==> src/rtl/tdc_wb_master.sv <==
// Wishbone classic-cycle initiator for the opentdc_wb slave port.
// It takes one command at a time (a single write or an incrementing read
// burst), runs one non-pipelined bus beat per response, and aborts a beat
// whose ack never arrives.
module tdc_wb_master #(
  parameter int LEN_W       = 4,
  parameter int TIMEOUT_CYC = 64   // legal range 1..255
) (
  input  logic             wb_clk_i,
  input  logic             wb_rst_i,
  // command stream
  input  logic             cmd_valid_i,
  output logic             cmd_ready_o,
  input  logic             cmd_we_i,
  input  logic [31:0]      cmd_adr_i,
  input  logic [31:0]      cmd_dat_i,
  input  logic [3:0]       cmd_sel_i,
  input  logic [LEN_W-1:0] cmd_len_i,
  // response stream
  output logic             rsp_valid_o,
  input  logic             rsp_ready_i,
  output logic [31:0]      rsp_dat_o,
  output logic             rsp_last_o,
  output logic             rsp_timeout_o,
  // Wishbone master port
  output logic             wbm_cyc_o,
  output logic             wbm_stb_o,
  output logic             wbm_we_o,
  output logic [3:0]       wbm_sel_o,
  output logic [31:0]      wbm_adr_o,
  output logic [31:0]      wbm_dat_o,
  input  logic             wbm_ack_i,
  input  logic [31:0]      wbm_dat_i
);

  typedef enum logic [1:0] {IDLE, BUS, RESP} state_t;

  // The counter compares against the value it holds in the last allowed
  // strobe cycle, so stb stays high for exactly TIMEOUT_CYC cycles.
  localparam logic [7:0] CNT_LAST = 8'(TIMEOUT_CYC - 1);

  state_t           state_q, state_d;
  logic             run_q, run_d;     // keeps cmd_ready low until the first edge after reset
  logic             we_q, we_d;
  logic [31:0]      adr_q, adr_d;
  logic [31:0]      dat_q, dat_d;
  logic [3:0]       sel_q, sel_d;
  logic [LEN_W-1:0] beats_q, beats_d; // beats remaining after the current one
  logic [7:0]       cnt_q, cnt_d;     // strobe cycles spent on the current beat
  logic [31:0]      rdat_q, rdat_d;
  logic             tmo_q, tmo_d;

  logic             rsp_last;

  assign rsp_last = (beats_q == '0) || tmo_q;

  // Next-state and datapath: every beat goes BUS -> RESP, then back to BUS
  // for the next address or to IDLE once the last response is taken.
  always_comb begin
    // NOTE: every _d gets its hold value first so no path through this block
    // can leave a signal unassigned and infer a latch.
    state_d = state_q;
    run_d   = 1'b1;
    we_d    = we_q;
    adr_d   = adr_q;
    dat_d   = dat_q;
    sel_d   = sel_q;
    beats_d = beats_q;
    cnt_d   = cnt_q;
    rdat_d  = rdat_q;
    tmo_d   = tmo_q;

    unique case (state_q)
      IDLE: begin
        if (cmd_valid_i && cmd_ready_o) begin
          we_d    = cmd_we_i;
          adr_d   = cmd_adr_i;
          dat_d   = cmd_we_i ? cmd_dat_i : 32'h0;
          sel_d   = cmd_sel_i;
          beats_d = cmd_we_i ? '0 : cmd_len_i;
          cnt_d   = 8'h0;
          rdat_d  = 32'h0;
          tmo_d   = 1'b0;
          state_d = BUS;
        end
      end
      BUS: begin
        cnt_d = cnt_q + 8'd1;
        // An ack in the same cycle as the limit still completes the beat.
        if (wbm_ack_i) begin
          rdat_d  = we_q ? 32'h0 : wbm_dat_i;
          tmo_d   = 1'b0;
          state_d = RESP;
        end else if (cnt_q == CNT_LAST) begin
          rdat_d  = 32'h0;
          tmo_d   = 1'b1;
          state_d = RESP;
        end
      end
      RESP: begin
        if (rsp_ready_i) begin
          if (rsp_last) begin
            state_d = IDLE;
          end else begin
            adr_d   = adr_q + 32'd4;   // wraps modulo 2^32
            beats_d = beats_q - LEN_W'(1);
            cnt_d   = 8'h0;
            state_d = BUS;
          end
        end
      end
      default: state_d = IDLE;
    endcase
  end

  // State and datapath registers; reset drops the bus and empties the pipeline at once.
  always_ff @(posedge wb_clk_i or posedge wb_rst_i) begin
    // NOTE: registers update with <= so every flop samples the pre-edge
    // values of the others regardless of statement order.
    if (wb_rst_i) begin
      state_q <= IDLE;
      run_q   <= 1'b0;
      we_q    <= 1'b0;
      adr_q   <= 32'h0;
      dat_q   <= 32'h0;
      sel_q   <= 4'h0;
      beats_q <= '0;
      cnt_q   <= 8'h0;
      rdat_q  <= 32'h0;
      tmo_q   <= 1'b0;
    end else begin
      state_q <= state_d;
      run_q   <= run_d;
      we_q    <= we_d;
      adr_q   <= adr_d;
      dat_q   <= dat_d;
      sel_q   <= sel_d;
      beats_q <= beats_d;
      cnt_q   <= cnt_d;
      rdat_q  <= rdat_d;
      tmo_q   <= tmo_d;
    end
  end

  assign cmd_ready_o   = (state_q == IDLE) && run_q;
  assign wbm_cyc_o     = (state_q == BUS);
  assign wbm_stb_o     = (state_q == BUS);
  assign wbm_we_o      = we_q;
  assign wbm_sel_o     = sel_q;
  assign wbm_adr_o     = adr_q;
  assign wbm_dat_o     = dat_q;
  assign rsp_valid_o   = (state_q == RESP);
  assign rsp_dat_o     = (state_q == RESP) ? rdat_q : 32'h0;
  assign rsp_last_o    = (state_q == RESP) && rsp_last;
  assign rsp_timeout_o = (state_q == RESP) && tmo_q;

endmodule

==> config.mk <==
export PLATFORM = asap7
export DESIGN_NAME = tdc_wb_master
export DESIGN_NICKNAME = d
export VERILOG_FILES = /design/src/rtl/tdc_wb_master.sv
export SDC_FILE = /design/constraint.sdc
export NUM_CORES = 1
export LEC_CHECK = 0
export ABC_AREA = 1
export BUFFER_PORTS_ARGS = -buffer_cell BUFx4_ASAP7_75t_R
export CAP_MARGIN = 10
export CORE_MARGIN = 3
export CORE_UTILIZATION = 50
export CORNER = BC
export CTS_CLUSTER_DIAMETER = 30
export DETAILED_ROUTE_END_ITERATION = 10
export PLACE_DENSITY = 0.76
export SLEW_MARGIN = 20
export SYNTH_ARGS = -nofsm -noshare
export SYNTH_HDL_FRONTEND = slang
export SYNTH_SLANG_ARGS = --single-unit
==> constraint.sdc <==
# times in ps, capacitances in fF
create_clock -name wb_clk_i -period 535 [get_ports wb_clk_i]
set_input_delay 107 -clock wb_clk_i [delete_from_list [all_inputs] [get_ports wb_clk_i]]
set_output_delay 107 -clock wb_clk_i [all_outputs]
set_load 5 [all_outputs]
Word level (Yosys, flattened, before mapping)
Index checks and enable logic that the tools add are counted.
Word-level totals
  register bits after elaboration: 117
  output and inout bits: 107
  logic and storage cells: 65
Cells by class
  add/sub/neg operators: 3
  eq/ne operators: 7
  mux-type cells: 30
  reductions and logical operators: 15
Operators with widths (number)
  $mux W32: 9
  $pmux W32 S2: 2
  $add A32 B3 Y32 const B: 1
  $mux W8: 3
  $pmux W8 S3: 1
  $mux W4: 4
  $add A8 B1 Y8 const B: 1
  $eq A8 B6 Y1 const B: 1
  $mux W2: 4
  $pmux W4 S2: 1
  $reduce_and A4 Y1: 2
  $pmux W2 S3: 1
  $reduce_and A3 Y1: 2
  $logic_and A1 B1 Y1: 4
  $logic_not A4 Y1: 1
  $mux W1: 4
  $ne A2 B2 Y1 const B: 2
  $reduce_bool A2 Y1: 2
  $sub A4 B1 Y4 const B: 1
  $ne A3 B1 Y1 const B: 1
  $reduce_bool A3 Y1: 1
  $eq A2 B1 Y1 const B: 1
  $eq A2 B2 Y1 const B: 1
  $logic_not A2 Y1: 1
  4 further kinds: 4

Logic depth before layout (Yosys ltp)
Gate-level depths: netlist (run 1).
  word-level depth: 5
  mapped depth: 11

Least setup slack after synthesis (run 1)
No wires, ideal clock.
  path type: register to output
  from: reg state_q[0]
  to: out rsp_dat_o[0]
  arrival time: 184.4 ps
  setup slack: 243.6 ps
  cell stages (with the launch flop): 8
  cell sequence: DFFASRHQNx1 -> BUFx4f -> INVx3 -> NOR2x2 -> INVx3 -> BUFx2 -> BUFx2 -> NOR2x1
On the way
  longest elaborated chain between the ends: 2
Ends and longest elaborated chain
  from (decl): line 42  | state_t state_q, state_d;
  from (signal assigned): line 132  | state_q <= state_d;
  $eq A2 B2 Y1
  via rsp_valid_o: line 20  | output logic rsp_valid_o,
  $mux W32: line 153  | assign rsp_dat_o = (state_q == RESP) ? rdat_q : 32'h0;
  to (decl): line 22  | output logic [31:0] rsp_dat_o,
The timed path passes the listed nets, and every way through them passes these cells.

Worst setup path after layout (run 1)
  from: reg state_q[0]
  to: out rsp_dat_o[4]
On the way
  longest elaborated chain between the ends: 2
Ends and longest elaborated chain (line)
  $eq A2 B2 Y1: 153
  $mux W32: 153
No other way between the ends.

==> results.toml, run 1 <==
[cells_and_area]
final_nets = 1175
diodes = 0
design_area_um2 = 135.6
final_core_util_pct = 67.50
drive_gt1_share_pct = 27.79
synthToLayoutAreaGrowth_pct = 31.83

[clock_network]
htree_levels = 4
clk_path_buf_depth = 2
cts_resized = 0
clock-sinks = 117
cts_inserted_buffers = 17
ctsHoldBuffers = 0
clockRootBuffer = "BUFx4"
clk_pin_slew_ps = 11
cts_tree = "done"
clock_latency_ps = 64
post-cts-setup-buffers = 0

[job]
cap_violations = 0

[drt]
ant_nets = 0
dr.first_iter.drc_count = 203
drc = 0
routed_via_density = 6.483
vias = 7650
routed_wl_um = 2739
wl_per_cell_um = 2.321
drt-pass1-iter-count = 4

[sta]
finalCritPeriodShare_pct = 74.79
clock_skew_ps = 8.111
hold_viol_final = 0
setup_viol = 0
holdWs_ps = 39.32
relSlewSlack_pct = 35.29
max_freq_mhz = 2499
finalMaxSlewViolations = 0
fin_crit_ps = 400.1
worst_pin_slew_ps = 207.1
rsz0062_at_grt = "no"
fin_tns_setup_ps = 0

[floorplanning]
start_util_pct = 51.20
rows = 52
die-height_um = 20.34
core-area_um2 = 200.9
dieArea_um2 = 413.9
pin_count = 217
die_x_um = 20.34

[synthesis]
yosysTopAreaCell = "DFFASRHQNx1"
yosysWarnings = 1
synth-seq-cells = 117
avgSynthCellArea_um2 = 0.1381
synth_area_leaders = "DFFASRHQNx1, NAND2x1, OAI21x1"
synthCells = 745
synth_area_um2 = 102.9
ys_seq_area_share_pct = 43.11
synthDistinctLibCells = 25
synth_top_area_share_pct = 43.11

[placement]
place_area_um2 = 130.6
io_buffers = 216
hpwlAfterDp_um = 2199
place.gp.congestion = 0.5775

[pwr]
p_leak_nw = 66.50
total_power_w = 0.002284
power_density_nw_per_um2 = 16840
vdd_drop_max_mv = 5.938

[setup_path]
path_cells = "BUFx3 -> INVx3 -> NOR2x2 -> INVx3 -> BUFx6f -> NOR2x1 -> BUFx4"
crit_path_max_fanout = 76
cp_data_arrival_time_ps = 293
timing.critical_path.required_ps = 428
cp_slowest_cell = "BUFx6f"
timing.critical_path.buf_inv = 5
critical-path-max-stage-delay_ps = 40
start_kind = "flop"
end_kind = "output port"
critical_path_class = "reg2out"
path_delay_family = "buffers and inverters"
path_common_cell = "INVx3"

[global_route]
grt_max_degree = 77
grt_pass1_vias = 7191
gr-total-overflow = 0
grt_usage_pct = 7.908
grt_pass1_wl_um = 4081

[hold_path]
hp-class = "reg2reg"

[run_status]
status = "finished, final reports clean"
==> final timing paths <==
path | from | end | slack [ps] | cells after the start
max | state_q[0]$_DFFE_PP0P_ | rsp_dat_o[4] | 135 | 7
min | rdat_q[24]$_DFFE_PP0P_ | rdat_q[24]$_DFFE_PP0P_ | 39 | 1
max reg2reg | state_q[0]$_DFFE_PP0P_ | wbm_adr_o[8]$_DFFE_PP0P_ | 174 | 9
min reg2reg | rdat_q[24]$_DFFE_PP0P_ | rdat_q[24]$_DFFE_PP0P_ | 39 | 1
max in group asynchronous | wb_rst_i | rdat_q[2]$_DFFE_PP0P_ | 328 | 3
min in group asynchronous | wb_rst_i | wbm_dat_o[4]$_DFFE_PP0P_ | 98 | 2
==> routing by layer <==
metal  wire length, um  share of wire [%]  GRT usage (%)
M7                   0                  0              0
M6                   0                  0              0
M5                 320                 12          5.441
M4                 334                 12          4.856
M3                1251                 46          14.99
M2                 833                 30          13.95
==> kinds of logic after synthesis <==
logic type	synth area share, %
XOR/XNOR	2.338
flip-flops	43.11
buffers and inverters	7.370
other	0.04252
AO/OA/AOI/OAI	21.85
AND/OR/NAND/NOR	25.28
==> state kept, by name, summed over array words and instances (netlist names) <==
| name | flops |
|---|---|
| run_q | 1 |
| wbm_we_o | 1 |
| wbm_adr_o | 32 |
| state_q | 2 |
| wbm_dat_o | 32 |
| tmo_q | 1 |
| beats_q | 4 |
| rdat_q | 32 |
| cnt_q | 8 |
| wbm_sel_o | 4 |
==> final cells by class <==
class                      instances  area (um2)
fill                            1148       65.29
multi-input combinational        489       50.90
sequential                       117       44.35
timing repair buffer             223       22.72
tie                              118       5.161
clock buffer                      24       4.564
inverter                          99       4.403
tap                              104       3.033
clock inverter                     6      0.4957
==> stage by stage <==
step / instances / setup WS [ps]
2_1_floorplan: 862 / 211.3
3_3_place_gp: 1150 / 154.2
3_5_place_dp: 1150 / 154.0
4_1_cts: 1180 / 141.1
5_1_grt: 1180 / 123.0
6_report: 1180 / 134.9
==> synthesized netlist by cell type <==
cell type and count:
AOI22x1 1, BUFx4f 2, NAND3x1 25, INVx3 2
NAND2x1 132, TIEHIx1 1, BUFx3 3, AO21x1 37
OR2x2 9, NOR2x2 1, OA21x2 10, XOR2x2 11
AND4x1 1, DFFASRHQNx1 117, AND3x1 14, AOI21x1 25
BUFx2 31, XNOR2x2 4, AND2x2 7, INVx1 97
AO22x1 32, BUFx6f 3, OAI21x1 94, NAND2x2 1
NOR2x1 85
==> power breakdown <==
| part | total (W) | switching [W] | leakage, nW | internal (W) |
|---|---|---|---|---|
| registers | 0.000674 | 0.000140 | 12.8 | 0.000533 |
| logic | 0.00123 | 0.000746 | 49.1 | 0.000482 |
| clock network | 0.000382 | 0.000140 | 4.64 | 0.000242 |
==> layout by cell type (no fill, tap or decap), types with 14 or more instances in the layout <==
| master | count |
|---|---|
| INVx1 | 96 |
| BUFx4 | 217 |
| OAI21x1 | 94 |
| DFFASRHQNx1 | 117 |
| AND3x1 | 14 |
| TIEHIx1 | 118 |
| AO22x1 | 32 |
| AOI21x1 | 25 |
| NAND2x1 | 132 |
| AO21x1 | 37 |
| BUFx10 | 16 |
| NOR2x1 | 85 |
| NAND3x1 | 25 |
(Power assumes the default switching activity.)
==> run 2, diff against run 1 <==
==> constraint.sdc (replaced) <==
# times in ps, capacitances in fF
create_clock -name wb_clk_i -period 410 [get_ports wb_clk_i]
set_input_delay 82 -clock wb_clk_i [delete_from_list [all_inputs] [get_ports wb_clk_i]]
set_output_delay 82 -clock wb_clk_i [all_outputs]
set_load 5 [all_outputs]
==> run 2 against run 1 <==
  * Worst setup slack got worse by 100 ps
  * Final cell count increased by 0.51%
  * First-iteration DRC count decreased by 17%
  * Highest routed layer unchanged
  * Hold slack got worse by 3.4 ps
  * Flip-flop and latch count unchanged
  * Critical endpoint is now rsp_dat_o[14]
  * Count of clock-buffer cells in the layout decreased by 5
  * Register-to-register slack got worse by 78 ps
  * Non-clock buffer count increased by 4
  * Design area increased by 0.14%
  * Clock skew decreased by 4.0 ps
  * Via count increased by 0.25%
==> results.toml, run 2 (same netlist as run 1, synthesis figures left out) <==
[global_route]
gr-total-overflow = 0
grt_pass1_vias = 7350
grt_pass1_wl_um = 4137
grt_usage_pct = 8.040
grt_max_degree = 64

[sta]
finalCritPeriodShare_pct = 91.55
fin_crit_ps = 375.3
fin_tns_setup_ps = 0
setup_viol = 0
clock_skew_ps = 4.141
holdWs_ps = 35.88
worst_pin_slew_ps = 186.6
setup_slack_ps = 34.65
relSlewSlack_pct = 41.68
hold_viol_final = 0
finalMaxSlewViolations = 0
max_freq_mhz = 2664
rsz0062_at_grt = "no"

[floorplanning]
dieArea_um2 = 413.9
pin_count = 217
die-height_um = 20.34
start_util_pct = 51.20
rows = 52
die_x_um = 20.34
core-area_um2 = 200.9

[run_status]
status = "finished, final reports clean"

[pwr]
total_power_w = 0.002965
power_density_nw_per_um2 = 21830
vdd_drop_max_mv = 7.157
p_leak_nw = 66.56

[placement]
place.gp.congestion = 0.5926
pre_cts_ws_ps = 91.52
io_buffers = 216
place_area_um2 = 130.9
hpwlAfterDp_um = 2213

[drt]
ant_nets = 0
dr.first_iter.drc_count = 168
drt-pass1-iter-count = 3
wl_per_cell_um = 2.339
routed_wl_um = 2774
routed_via_density = 6.466
vias = 7669
drc = 0

[cells_and_area]
synthToLayoutAreaGrowth_pct = 32.02
final_nets = 1179
mostFrequentLayoutCells = "BUFx4, NAND2x1, TIEHIx1, DFFASRHQNx1, INVx1"
mostFrequentLayoutCell = "BUFx4"
diodes = 0
drive_gt1_share_pct = 28.19
multi_input_area_um2 = 50.90
regArea_um2 = 44.35
design_area_um2 = 135.8
fillers = 1149

[setup_path]
critical_path_class = "reg2out"
crit_path_max_fanout = 38
start_kind = "flop"
rr_endpoint = "wbm_adr_o[30]$_DFFE_PP0P_"
cp_data_arrival_time_ps = 293
end_kind = "output port"
ff2ff_setup_slack_ps = 96
timing.critical_path.required_ps = 328
r2r_start = "state_q[1]$_DFFE_PP0P_"
r2r_cells = 7

[clock_network]
ctsHoldBuffers = 0
clk_path_buf_depth = 2
clock_latency_ps = 62
cts_inserted_buffers = 17
cts_tree = "done"
htree_levels = 4
cts_resized = 0
clockRootBuffer = "BUFx4"
clk_pin_slew_ps = 13
clock-sinks = 117
post-cts-setup-buffers = 0

[hold_path]
min_from = "cmd_dat_i[28]"
hp-class = "in2reg"
min_to = "wbm_dat_o[28]$_DFFE_PP0P_"
hold_path_depth = 2

[job]
cap_violations = 0
-- run 2: cell types whose count changed in the layout (fill, tap and decap cells not counted) --
cell	previous run	this run
BUFx12	3	0
INVx3	5	4
BUFx3	6	10
BUFx2	2	0
INVx4	2	6
INVx5	1	5
-- run 2: worst max path at each step --
stage                           start  depth (start not counted)                      to  slack (ps)
5_1_grt        state_q[1]$_DFFE_PP0P_                          5           rsp_dat_o[14]          20
4_1_cts        state_q[1]$_DFFE_PP0P_                          5           rsp_dat_o[14]          36
6_report       state_q[1]$_DFFE_PP0P_                          5           rsp_dat_o[14]          35
3_5_place_dp   state_q[1]$_DFFE_PP0P_                          8    cnt_q[3]$_DFFE_PP0P_          92
3_3_place_gp   state_q[1]$_DFFE_PP0P_                          8    cnt_q[4]$_DFFE_PP0P_          95
2_1_floorplan                wb_rst_i                          1  beats_q[0]$_DFFE_PP0P_         111
-- run 2: cell type report --
class / count / share of cell area, %
multi-input cells: 489 / 37.48
flip-flops and latches: 117 / 32.66
repair buffers: 227 / 16.98
tie cells: 118 / 3.800
inverters: 99 / 3.242
clock buffers: 19 / 2.738
well taps: 104 / 2.233
clock inverters: 13 / 0.8696
-- run 2: per-layer routing --
layer | up-vias | GRT usage, % | wire [um]
M5 | 0 | 5.922 | 350
M6 | 0 | 0 | 0
M2 | 4078 | 14.52 | 829
M3 | 475 | 14.74 | 1239
M4 | 206 | 4.837 | 354
M1 | 2910 | - | -
M7 | - | 0 | 0
-- run 2: report_power, final --
part / internal [W] / switching (W)
registers: 0.000695 / 0.000185
logic: 0.000629 / 0.000978
clock network: 0.000272 / 0.000206
total: 0.00160 / 0.00137
-- run 2: per-stage QoR --
step / util (%) / std cells
final: 67.60 / 1186
after CTS: 67.60 / 1186
after detailed placement: 65.16 / 1154
after global routing: 67.60 / 1186
after floorplan: - / 862
after global placement: 65.16 / 1154
-- run 2: worst max-delay path: stages, from the launching register on --
cell and delay (ps):
DFFASRHQNx1 57, NOR2x2 28, INVx3 47, BUFx3 44, NOR2x1 13, BUFx4 25
==> run 3, diff against run 2 <==
--- a/config.mk
+++ b/config.mk
@@ -9,11 +9,11 @@
 export BUFFER_PORTS_ARGS = -buffer_cell BUFx4_ASAP7_75t_R
 export CAP_MARGIN = 10
 export CORE_MARGIN = 3
-export CORE_UTILIZATION = 50
+export CORE_UTILIZATION = 35
 export CORNER = BC
 export CTS_CLUSTER_DIAMETER = 30
 export DETAILED_ROUTE_END_ITERATION = 10
-export PLACE_DENSITY = 0.76
+export PLACE_DENSITY = 0.57
 export SLEW_MARGIN = 20
 export SYNTH_ARGS = -nofsm -noshare
 export SYNTH_HDL_FRONTEND = slang
==> run 3 against run 2 <==
  * Worst setup slack improved by 18 ps
  * Clock skew is 0.16 ps lower
  * Clock power rose by 13%
  * Sequential share of layout area down 0.29 points
  * Combinational power about the same
  * Design area is 0.90% higher
  * Count of clock-buffer cells in the layout grew 5
==> results.toml, run 3 (same netlist as run 1, synthesis figures left out) <==
[job]
cap_violations = 0

[setup_path]
path_cells = "INVx1 -> NOR2x1 -> BUFx4"
crit_path_max_fanout = 24
cp_slowest_cell = "INVx1"
critical-path-max-stage-delay_ps = 67
r2r_cells = 8
cp_data_arrival_time_ps = 275
ff2ff_setup_slack_ps = 94
start_kind = "flop"
critical_path_class = "reg2out"
timing.critical_path.required_ps = 328
end_kind = "output port"

[pwr]
power_density_nw_per_um2 = 22100
intPower_w = 0.001665
combinationalPowerShare_pct = 53.2
p_leak_nw = 67.29
p_switching_w = 0.001363
p_clk_share_pct = 17.8
vdd_drop_max_mv = 5.809
power.share.sequential_pct = 29.0
total_power_w = 0.003028
sw_frac_of_total_pct = 45.00

[drt]
routed_via_density = 6.325
drt-pass1-iter-count = 4
vias = 7615
ant_nets = 0
routed_wl_um = 2969
dr.first_iter.drc_count = 137
drc = 0
wl_per_cell_um = 2.466

[floorplanning]
die_x_um = 23.14
start_util_pct = 35.90
core-area_um2 = 286.6
rows = 62
die-height_um = 23.14
pin_count = 217
dieArea_um2 = 535.6

[sta]
hold_viol_final = 0
fin_tns_setup_ps = 0
clock_skew_ps = 3.977
rsz0062_at_grt = "no"
finalMaxSlewViolations = 0
setup_slack_ps = 53.09
relSlewSlack_pct = 34.86
finalCritPeriodShare_pct = 87.05
worst_pin_slew_ps = 208.5
fin_crit_ps = 356.9
setup_viol = 0
max_freq_mhz = 2802

[placement]
place_area_um2 = 131.5
hpwlAfterDp_um = 2355
io_buffers = 216
place.gp.congestion = 0.5358
pre_cts_ws_ps = 89.69

[global_route]
grt_pass1_vias = 7327
grt_max_degree = 48
grt_pass1_wl_um = 4342
grt_usage_pct = 6.647
gr-total-overflow = 0

[cells_and_area]
final_nets = 1177
mostFrequentLayoutCells = "BUFx4, NAND2x1, TIEHIx1, DFFASRHQNx1, INVx1"
design_area_um2 = 137.0
mostFrequentLayoutCell = "BUFx4"
fillers = 1582
diodes = 0
drive_gt1_share_pct = 28.06
synthToLayoutAreaGrowth_pct = 33.21

[clock_network]
clock_latency_ps = 63
htree_levels = 4
clk_pin_slew_ps = 12
ctsHoldBuffers = 0
clock-sinks = 117
post-cts-setup-buffers = 0
clk_path_buf_depth = 2
cts_tree = "done"
clockRootBuffer = "BUFx4"
cts_inserted_buffers = 17
cts_resized = 0

[hold_path]
hp-class = "in2reg"
hold_path_depth = 2

[run_status]
status = "finished, final reports clean"
## run 3: cell count changes in the layout (fill, tap and decap cells not counted), sizes merged
cell / delta
INV: -5
BUF: +3
## run 3: final timing paths
path / startpoint / endpoint
max in group asynchronous: wb_rst_i / wbm_adr_o[30]$_DFFE_PP0P_
min in group asynchronous: wb_rst_i / wbm_dat_o[23]$_DFFE_PP0P_
worst min-delay path: cmd_dat_i[31] / wbm_dat_o[31]$_DFFE_PP0P_
worst min register to register: rdat_q[12]$_DFFE_PP0P_ / rdat_q[12]$_DFFE_PP0P_
worst max register to register: state_q[1]$_DFFE_PP0P_ / cnt_q[4]$_DFFE_PP0P_
worst max-delay path: state_q[1]$_DFFE_PP0P_ / wbm_stb_o
## run 3: area by class of cell
cell class,count,area [um2],area share [%]
Clock buffer,24,4.826,3.522
Clock inverter,8,0.7144,0.5213
Inverter,99,4.403,3.213
Multi-Input combinational cell,489,50.90,37.14
Sequential cell,117,44.35,32.37
Tap cell,124,3.616,2.639
Tie cell,118,5.161,3.766
Timing Repair Buffer,225,23.07,16.83
## run 3: power by group through the flow
| stage | combinational [W] | sequential (W) | clock [W] |
|---|---|---|---|
| floorplan | 0.00123 | 0.000865 | 0 |
| global placement | 0.00163 | 0.000887 | 0 |
| detailed placement | 0.00163 | 0.000887 | 0 |
| CTS | 0.00163 | 0.000880 | 0.000546 |
| global route | 0.00170 | 0.000892 | 0.000562 |
| finish | 0.00161 | 0.000878 | 0.000540 |
## run 3: critical path, delay by kind of cell, from the launching register on
kind	cells	cell delay, ps
AND/OR/NAND/NOR	1	46
buffers and inverters	2	104
flip-flops	1	59
## run 3: through the flow
stage	util, %	instances	hold slack [ps]
after floorplan	-	862	38.19
after global placement	45.89	1172	39.26
after detailed placement	45.89	1172	39.46
after CTS	47.82	1204	33.17
after global routing	47.82	1204	31.07
final	47.82	1204	35.00
## run 3: per-layer routing
layer	wire length (um)	GRT usage, %	vias up
M5	398	5.339	0
M3	1211	11.18	362
M2	952	11.66	4174
M1	-	-	2906
M6	0	0	0
M4	407	5.200	173
M7	0	0	-
